[config.mk]
export PLATFORM = asap7
export DESIGN_NAME = fifo_stream_reader_flat
export DESIGN_NICKNAME = d
export VERILOG_FILES = /design/src/rtl/fifo_pkg.sv /design/src/rtl/fifo_stream_reader_if.sv /design/src/rtl/fifo_skid_buf.sv /design/src/rtl/fifo_stream_reader.sv /design/src/flat_wrapper.sv
export SDC_FILE = /design/constraint.sdc
export NUM_CORES = 1
export LEC_CHECK = 0
export ABC_AREA = 0
export BUFFER_PORTS_ARGS = -buffer_cell BUFx2_ASAP7_75t_R
export CORE_MARGIN = 1.2
export CORE_UTILIZATION = 40
export CORNER = TC
export DETAILED_ROUTE_END_ITERATION = 16
export PLACE_DENSITY = 0.61
export SLEW_MARGIN = 10
export SYNTH_ARGS = -nofsm -noshare
export SYNTH_HDL_FRONTEND = slang
export SYNTH_HIERARCHICAL = 1
export SYNTH_MINIMUM_KEEP_SIZE = 0
export SYNTH_SLANG_ARGS = --single-unit
[constraint.sdc]
# times in ps, capacitances in fF
create_clock -name clk -period 515 [get_ports clk]
set_input_delay 128.75 -clock clk [delete_from_list [all_inputs] [get_ports clk]]
set_output_delay 128.75 -clock clk [all_outputs]
set_load 0.5 [all_outputs]
[src/rtl/fifo_pkg.sv]
// Shared constants and types for the FIFO read-side stream drain.
// The optional stream pop counter is enabled with FIFO_RD_CNT_EN (see fifo_stream_reader).
package fifo_pkg;

    localparam int unsigned DATA_W    = 8;
    localparam int unsigned BUF_DEPTH = 2;

    typedef logic [DATA_W-1:0] data_t;
    typedef logic [1:0]        cnt_t;

    // Words that will be held once the pending read lands and the current pop leaves.
    function automatic logic [2:0] occupancy(input cnt_t count, input logic inflight, input logic pop);
        return {1'b0, count} + {2'b00, inflight} - {2'b00, pop};
    endfunction

endpackage

[src/rtl/fifo_stream_reader_if.sv]
// FIFO read port plus valid/ready stream bundled for the stream reader.
// master = reader side, slave = FIFO/sink side.
interface fifo_stream_reader_if #(parameter int unsigned DATA_W = fifo_pkg::DATA_W);

    logic [DATA_W-1:0] fifo_data_out;
    logic              fifo_empty;
    logic              fifo_r_en;
    logic [DATA_W-1:0] m_data;
    logic              m_valid;
    logic              m_ready;

    modport master (
        input  fifo_data_out, fifo_empty, m_ready,
        output fifo_r_en, m_data, m_valid
    );

    modport slave (
        output fifo_data_out, fifo_empty, m_ready,
        input  fifo_r_en, m_data, m_valid
    );

endinterface

[src/rtl/fifo_skid_buf.sv]
// Two-entry shift-style output buffer; entry 0 is always the stream head,
// so m_data comes straight from a flop.
module fifo_skid_buf
    import fifo_pkg::*;
#(
    parameter int unsigned DATA_W = fifo_pkg::DATA_W
) (
    input  logic              clk,
    input  logic              rst_n,
    input  logic              wr_en,
    input  logic [DATA_W-1:0] wr_data,
    input  logic              pop,
    output cnt_t              count,
    output logic [DATA_W-1:0] head_data,
    output logic              head_valid
);

    logic [DATA_W-1:0] ent0_q, ent0_d;
    logic [DATA_W-1:0] ent1_q, ent1_d;
    cnt_t              count_q, count_d;
    logic              valid_q, valid_d;

    // Next buffer contents for every write/pop combination.
    always_comb begin
        ent0_d  = ent0_q;
        ent1_d  = ent1_q;
        count_d = count_q;
        case ({wr_en, pop})
            2'b10: begin
                if (count_q == 2'd0) begin
                    ent0_d  = wr_data;
                    count_d = 2'd1;
                end else if (count_q == 2'd1) begin
                    ent1_d  = wr_data;
                    count_d = 2'd2;
                end else begin
                    count_d = count_q;
                end
            end
            2'b01: begin
                if (count_q != 2'd0) begin
                    ent0_d  = ent1_q;
                    count_d = count_q - 2'd1;
                end else begin
                    count_d = count_q;
                end
            end
            2'b11: begin
                // Head leaves while the new word joins the tail; count is unchanged.
                if (count_q == 2'd2) begin
                    ent0_d = ent1_q;
                    ent1_d = wr_data;
                end else begin
                    ent0_d = wr_data;
                end
            end
            default: begin
                count_d = count_q;
            end
        endcase
        valid_d = (count_d != 2'd0);
    end

    // Buffer state registers.
    always_ff @(posedge clk or negedge rst_n) begin
        if (!rst_n) begin
            ent0_q  <= '0;
            ent1_q  <= '0;
            count_q <= 2'd0;
            valid_q <= 1'b0;
        end else begin
            ent0_q  <= ent0_d;
            ent1_q  <= ent1_d;
            count_q <= count_d;
            valid_q <= valid_d;
        end
    end

    assign count      = count_q;
    assign head_data  = ent0_q;
    assign head_valid = valid_q;

endmodule

[src/rtl/fifo_stream_reader.sv]
// Drains a 1-cycle-latency FIFO read port into a valid/ready stream.
// Define FIFO_RD_CNT_EN to add the 32-bit rd_count pop counter output.
module fifo_stream_reader
    import fifo_pkg::*;
#(
    parameter int unsigned DATA_W = fifo_pkg::DATA_W
) (
    input  logic                 clk,
    input  logic                 rst_n,
    input  logic                 en,
    fifo_stream_reader_if.master bus
`ifdef FIFO_RD_CNT_EN
    ,
    output logic [31:0]          rd_count
`endif
);

    logic              inflight_q, inflight_d;
    logic              pop_s;
    logic              fifo_r_en_s;
    logic [2:0]        occ_s;
    cnt_t              count_s;
    logic [DATA_W-1:0] head_data_s;
    logic              head_valid_s;

    assign pop_s = head_valid_s & bus.m_ready;

    // Issue a read only if the word it returns is guaranteed a buffer slot.
    always_comb begin
        occ_s = occupancy(count_s, inflight_q, pop_s);
        if (rst_n && en && !bus.fifo_empty && (occ_s < 3'(BUF_DEPTH))) begin
            fifo_r_en_s = 1'b1;
        end else begin
            fifo_r_en_s = 1'b0;
        end
        inflight_d = fifo_r_en_s;
    end

    // Tracks the read whose data arrives on the next edge.
    always_ff @(posedge clk or negedge rst_n) begin
        if (!rst_n) begin
            inflight_q <= 1'b0;
        end else begin
            inflight_q <= inflight_d;
        end
    end

    fifo_skid_buf #(.DATA_W(DATA_W)) u_skid (
        .clk        (clk),
        .rst_n      (rst_n),
        .wr_en      (inflight_q),
        .wr_data    (bus.fifo_data_out),
        .pop        (pop_s),
        .count      (count_s),
        .head_data  (head_data_s),
        .head_valid (head_valid_s)
    );

    assign bus.fifo_r_en = fifo_r_en_s;
    assign bus.m_data    = head_data_s;
    assign bus.m_valid   = head_valid_s;

`ifdef FIFO_RD_CNT_EN
    logic [31:0] rd_count_q, rd_count_d;

    // Pop counter, wraps naturally at 2^32.
    always_comb begin
        if (pop_s) begin
            rd_count_d = rd_count_q + 32'd1;
        end else begin
            rd_count_d = rd_count_q;
        end
    end

    // Pop counter register.
    always_ff @(posedge clk or negedge rst_n) begin
        if (!rst_n) begin
            rd_count_q <= 32'd0;
        end else begin
            rd_count_q <= rd_count_d;
        end
    end

    assign rd_count = rd_count_q;
`endif

endmodule

[src/flat_wrapper.sv]
// flat-port wrapper written by rule: the top's interface ports become plain ports
module fifo_stream_reader_flat import fifo_pkg::*;
#(
    parameter int unsigned DATA_W = fifo_pkg::DATA_W
)
  (clk, rst_n, en, bus_fifo_data_out, bus_fifo_empty, bus_m_ready, bus_fifo_r_en, bus_m_data, bus_m_valid);
  fifo_stream_reader_if #(.DATA_W(DATA_W)) bus_i ();
  input  logic clk;
  input  logic rst_n;
  input  logic en;
  input wire logic [$bits(bus_i.fifo_data_out)-1:0] bus_fifo_data_out;
  input wire logic [$bits(bus_i.fifo_empty)-1:0] bus_fifo_empty;
  input wire logic [$bits(bus_i.m_ready)-1:0] bus_m_ready;
  output wire logic [$bits(bus_i.fifo_r_en)-1:0] bus_fifo_r_en;
  output wire logic [$bits(bus_i.m_data)-1:0] bus_m_data;
  output wire logic [$bits(bus_i.m_valid)-1:0] bus_m_valid;
  assign bus_i.fifo_data_out = bus_fifo_data_out;
  assign bus_i.fifo_empty = bus_fifo_empty;
  assign bus_i.m_ready = bus_m_ready;
  assign bus_fifo_r_en = bus_i.fifo_r_en;
  assign bus_m_data = bus_i.m_data;
  assign bus_m_valid = bus_i.m_valid;
  fifo_stream_reader #(.DATA_W(DATA_W)) u_core (.clk(clk), .rst_n(rst_n), .en(en), .bus(bus_i));
endmodule
---- After elaboration in Yosys (flattened, before gate mapping) ----
Index checks and enable logic that the tools add are counted.
word-level totals
  bits in registers ....................... 20
  input bits .............................. 13
  output and inout port bits .............. 10
  logic and storage cells ................. 44
operators by class
  reduce and logical (&&, ||, !) cells .... 11
  bitwise logic cells ..................... 1
  eq/ne operators ......................... 10
  $lt $le $gt $ge ......................... 1
  muxes and demuxes ....................... 13
  $add $sub $neg .......................... 3
operator list
  cell                                                                          count
  8-bit 2-to-1 mux                                                              6
  8-bit case mux with 3 select lines                                            1
  8-bit case mux with 2 select lines                                            1
  2-bit inequality test, second input constant                                  5
  2-bit equality test, second input constant                                    3
  2-bit 2-to-1 mux                                                              3
  2-bit nonzero test                                                            3
  2-bit by 1-bit equality test with 1-bit output, second input constant         2
  2-bit case mux with 2 select lines                                            1
  4-bit AND reduction                                                           1
  2-bit by 1-bit adder with 3-bit output                                        1
  1-bit logical AND                                                             3
  3-bit by 2-bit less-than comparator with 1-bit output, second input constant  1
  3-bit AND reduction                                                           1
  3-bit nonzero test                                                            1
  3-bit by 1-bit subtractor with 3-bit output                                   1
  2-bit logical NOT                                                             1
  2-bit by 1-bit subtractor with 2-bit output, second input constant            1
  1-bit bitwise AND                                                             1
  1-bit logical NOT                                                             1
  1-bit 2-to-1 mux                                                              1

---- Logic depth before layout (Yosys ltp) ----
  word-level depth ........................ 5
  depth in mapped cells ................... 8
  gate-level depth less buffers ........... 7

---- Hierarchy ----
The synthesis kept the hierarchy.
modules (own cells, without submodules)
  module              seq. area each (µm²)  cells each  area each (µm²)  instances
  fifo_skid_buf       7.203                 113         17.029           1
  fifo_stream_reader  0.379                 11          1.268            1

---- Least setup slack after synthesis ----
OpenSTA, ideal clock, no wires.
  path kind ............................... input to output
  start point ............................. input port bus_m_ready
  end point ............................... output port bus_fifo_r_en
  path buffers ............................ 0
  arrival ................................. 221.2 ps
  setup slack ............................. 165.0 ps
  cell stages on the path ................. 4
  data required time ...................... 386.2 ps
  cell sequence ........................... NAND2x2 OR4x1 AND5x1 OA21x2
between the ends
  cells in the longest elaborated chain, start to end .. 5
RTL lines
  element                                                RTL line                  RTL
  start: declaration                                     flat_wrapper.sv:13        input wire logic [$bits(bus_i.m_ready)-1:0] bus_m_ready;
  1-bit bitwise AND                                      fifo_stream_reader.sv:26  assign pop_s = head_valid_s & bus.m_ready;
  3-bit by 1-bit subtractor with 3-bit output            fifo_pkg.sv:13            return {1'b0, count} + {2'b00, inflight} - {2'b00, pop};
  3-bit by 2-bit less-than comparator with 1-bit output  fifo_stream_reader.sv:31  if (rst_n && en && !bus.fifo_empty && (occ_s < 3'(BUF_DEPTH))) begin
  1-bit logical AND                                      fifo_stream_reader.sv:31
  1-bit 2-to-1 mux                                       fifo_stream_reader.sv:31
  end: declaration                                       flat_wrapper.sv:14        output wire logic [$bits(bus_i.fifo_r_en)-1:0] bus_fifo_r_en;
Every way passes these cells.

---- Final worst setup path ----
  start point ............................. register u_core.u_skid.count_q[0] (netlist: u_core/u_skid/count[0])
  end point ............................... output port bus_fifo_r_en
between the ends
  cells in the longest elaborated chain, start to end .. 5
RTL lines
  element                                                RTL line                  RTL
  start: declaration                                     fifo_skid_buf.sv:20       cnt_t count_q, count_d;
  start signal: assignment                               fifo_skid_buf.sv:74       count_q <= count_d;
  2-bit by 1-bit adder with 3-bit output                 fifo_pkg.sv:13
  3-bit by 1-bit subtractor with 3-bit output            fifo_pkg.sv:13
  3-bit by 2-bit less-than comparator with 1-bit output  fifo_stream_reader.sv:31
  1-bit logical AND                                      fifo_stream_reader.sv:31
  1-bit 2-to-1 mux                                       fifo_stream_reader.sv:31
Every way passes these cells.

==> run metrics <==
status complete, no violations; Synth area leader DFFASRHQNx1; Placer Congestion 0.489; antenna viol nets, final 0; Placed Area 21.4 µm²; Post-Syn Instances ~120; Multi-input gate area ~8.6 µm²; overall routing resource usage approximately 5.1%; TritonCTS Buffers 3; final critical-path share of the clock period about four fifths; largest net degree at the start of global routing 21; via/cell ratio 5.78; Hold WC Path Type register to register; worst path cell trace INVx8, OR4x1, AND5x1, OA21x2, BUFx2; Leak Pwr around 14 nW; critical path's slowest cell DFFASRHQNx1; CP Max Fanout 7; DRC 0; Tightest Pin Transition roughly 100 ps; GRT overflow 0; RSZ-0062 raised after global routing no; required time of the critical path slightly below 400 ps; power density cells 10,300 nW/µm²; non-filler instance count after layout approximately 210; pins over their slew limit 0; full die area 84.0 µm²; slowest stage delay, CP roughly 100 ps; Initial DRC Count 23; Synth-to-Final Area Change 18.4%; input/output buffers 22; Netlist Area Pre-Place about 18 µm²; Via Count about 1,200; Seq/Total Area, Yosys about two fifths; Post-Place Cells about 210; Yosys warnings 34; vias in the first global route 1,187; TritonRoute pass-1 iters 2; Post-Syn Area per Cell about 0.15 µm²; Max Fclk between 2 and 2.5 GHz; post-route cell area approximately 22 µm²; post-DP HPWL 255 µm; Routed WL approximately 340 µm; setup TNS 0 ps; register area ~7.6 µm²; CTS tree done; shortest period the worst path allows between 400 and 500 ps; slew margin rel. between 60 and 70%; area share of the largest cell type after synthesis 41.4%; total power about 0.22 mW; main area contributors after synthesis DFFASRHQNx1 (41%), AO211x2 (11%), OA21x2 (11%), OA22x2 (6.4%), AO21x1 (6.2%); Final Skew 3.98 ps; Placeable Area roughly 43 µm²; row cnt 24; synth unique cells 24; Routed WL per cell approximately 1.6 µm; post-CTS resize count 0; max_cap viols 0; # hold bufs at CTS 0; Clock Sinks 20; Longest Clk Path Bufs 2; Diodes inserted 0; Filler cells about 250; layout cell share with drive strength beyond 1 a little under half; final core occ 49.9%; fin nets approximately 180; worst skew pair latency about 46 ps; final setup violation count 0; setup ws final 113 ps; htree depth 1; Initial Util a little over two fifths; Crit Path Class register to primary output; height of the die just over 9 µm; post-place setup slack between 100 and 150 ps; hold_ws ~70 ps; CTS Root Cell BUFx2; Post-CTS Setup Repair Bufs 0; Worst Setup End Kind primary output; CP startpoint kind register; Max VDD drop around 1.5 mV; final hold viol count 0; num ports 23; die width around 9.2 µm; Critical Path AT between 200 and 300 ps; first-pass GRT wire length ~560 µm; synthesized flop and latch total 20; clock-pin transition on the worst setup and hold timing paths approximately 33 ps
cell usage in the layout, fill, tap and decap left out, types with 4 or more instances in the layout:
| master | instances |
|---|---|
| OR3x1 | 4 |
| AND2x2 | 8 |
| AO21x1 | 13 |
| AO211x2 | 9 |
| TIEHIx1 | 20 |
| OA22x2 | 8 |
| INVx1 | 21 |
| BUFx2 | 25 |
| OA21x2 | 19 |
| DFFASRHQNx1 | 20 |
cells in the mapped netlist:
cell          n
AND2x2        8
AND3x1        1
AND5x1        1
AO211x2       9
AO21x1       13
AOI21x1       3
BUFx12f       1
BUFx2         2
BUFx4f        1
BUFx6f        2
DFFASRHQNx1  20
INVx1        21
INVx2         1
INVx4         1
INVx8         1
NAND2x1       2
NAND2x2       1
OA211x2       1
OA21x2       19
OA22x2        8
OAI21x1       1
OR3x1         4
OR4x1         1
TIEHIx1       2
cell type report:
type                    count  area share (%)
flip-flops and latches     20            35.0
multi-input cells          72            39.7
inverters                  24            5.59
tie cells                  20            4.04
well taps                  48            6.46
clock buffers               3            1.01
repair buffers             24            8.21
routing by layer:
layer  global-route usage, %  vias to the layer above  routed length [µm]
M3                      9.19                       61                 149
M7                         0                        -                   0
M4                      1.90                       20                  26
M2                      11.5                      659                 142
M6                         0                        0                   0
M5                      2.47                        0                  18
M1                         -                      480                   -
power by group:
group	leakage, nW	internal [mW]	switching (mW)
combinational	10.1	0.0586	0.0545
clock	0.205	0.00611	0.0134
sequential	3.63	0.0791	0.0120
total	14.0	0.144	0.0799
final timing paths:
kind / cells past startpoint / start / to / slack (ps)
setup / recovery: 5 / u_core/u_skid/count[0]$_DFF_PN0_ / bus_fifo_r_en / 113
hold / removal: 2 / u_core/u_skid/ent1_q[7]$_DFFE_PN0P_ / u_core/u_skid/ent1_q[7]$_DFFE_PN0P_ / 70
setup reg to reg: 7 / u_core/u_skid/head_valid$_DFF_PN0_ / u_core/u_skid/ent1_q[2]$_DFFE_PN0P_ / 188
hold reg to reg: 2 / u_core/u_skid/ent1_q[7]$_DFFE_PN0P_ / u_core/u_skid/ent1_q[7]$_DFFE_PN0P_ / 70
max in group asynchronous: 2 / rst_n / u_core/u_skid/ent1_q[4]$_DFFE_PN0P_ / 395
min in group asynchronous: 2 / rst_n / u_core/u_skid/head_data[7]$_DFFE_PN0P_ / 97
sequential cells by signal, summed over array words and instances (netlist names):
signal                    flops
u_core/u_skid/ent1_q          8
u_core/u_skid/head_valid      1
u_core/inflight_q             1
u_core/u_skid/count           2
u_core/u_skid/head_data       8
worst max-delay path, delay by kind of cell, from the launching register on:
family / cells / cell delay (ps)
AO/OA/AOI/OAI: 1 / 24
buffers and inverters: 2 / 39
flip-flops: 1 / 103
AND/OR/NAND/NOR: 2 / 59
kinds of logic (layout without fill, tap and decap cells):
group | Yosys count | count (layout) | share of synthesized area [%]
AO/OA/AOI/OAI | 54 | 54 | 37.8
buffers and inverters | 30 | 51 | 11.1
flip-flops | 20 | 20 | 41.4
other | 2 | 20 | 0.478
AND/OR/NAND/NOR | 18 | 18 | 9.16
(Power assumes the default switching activity.)
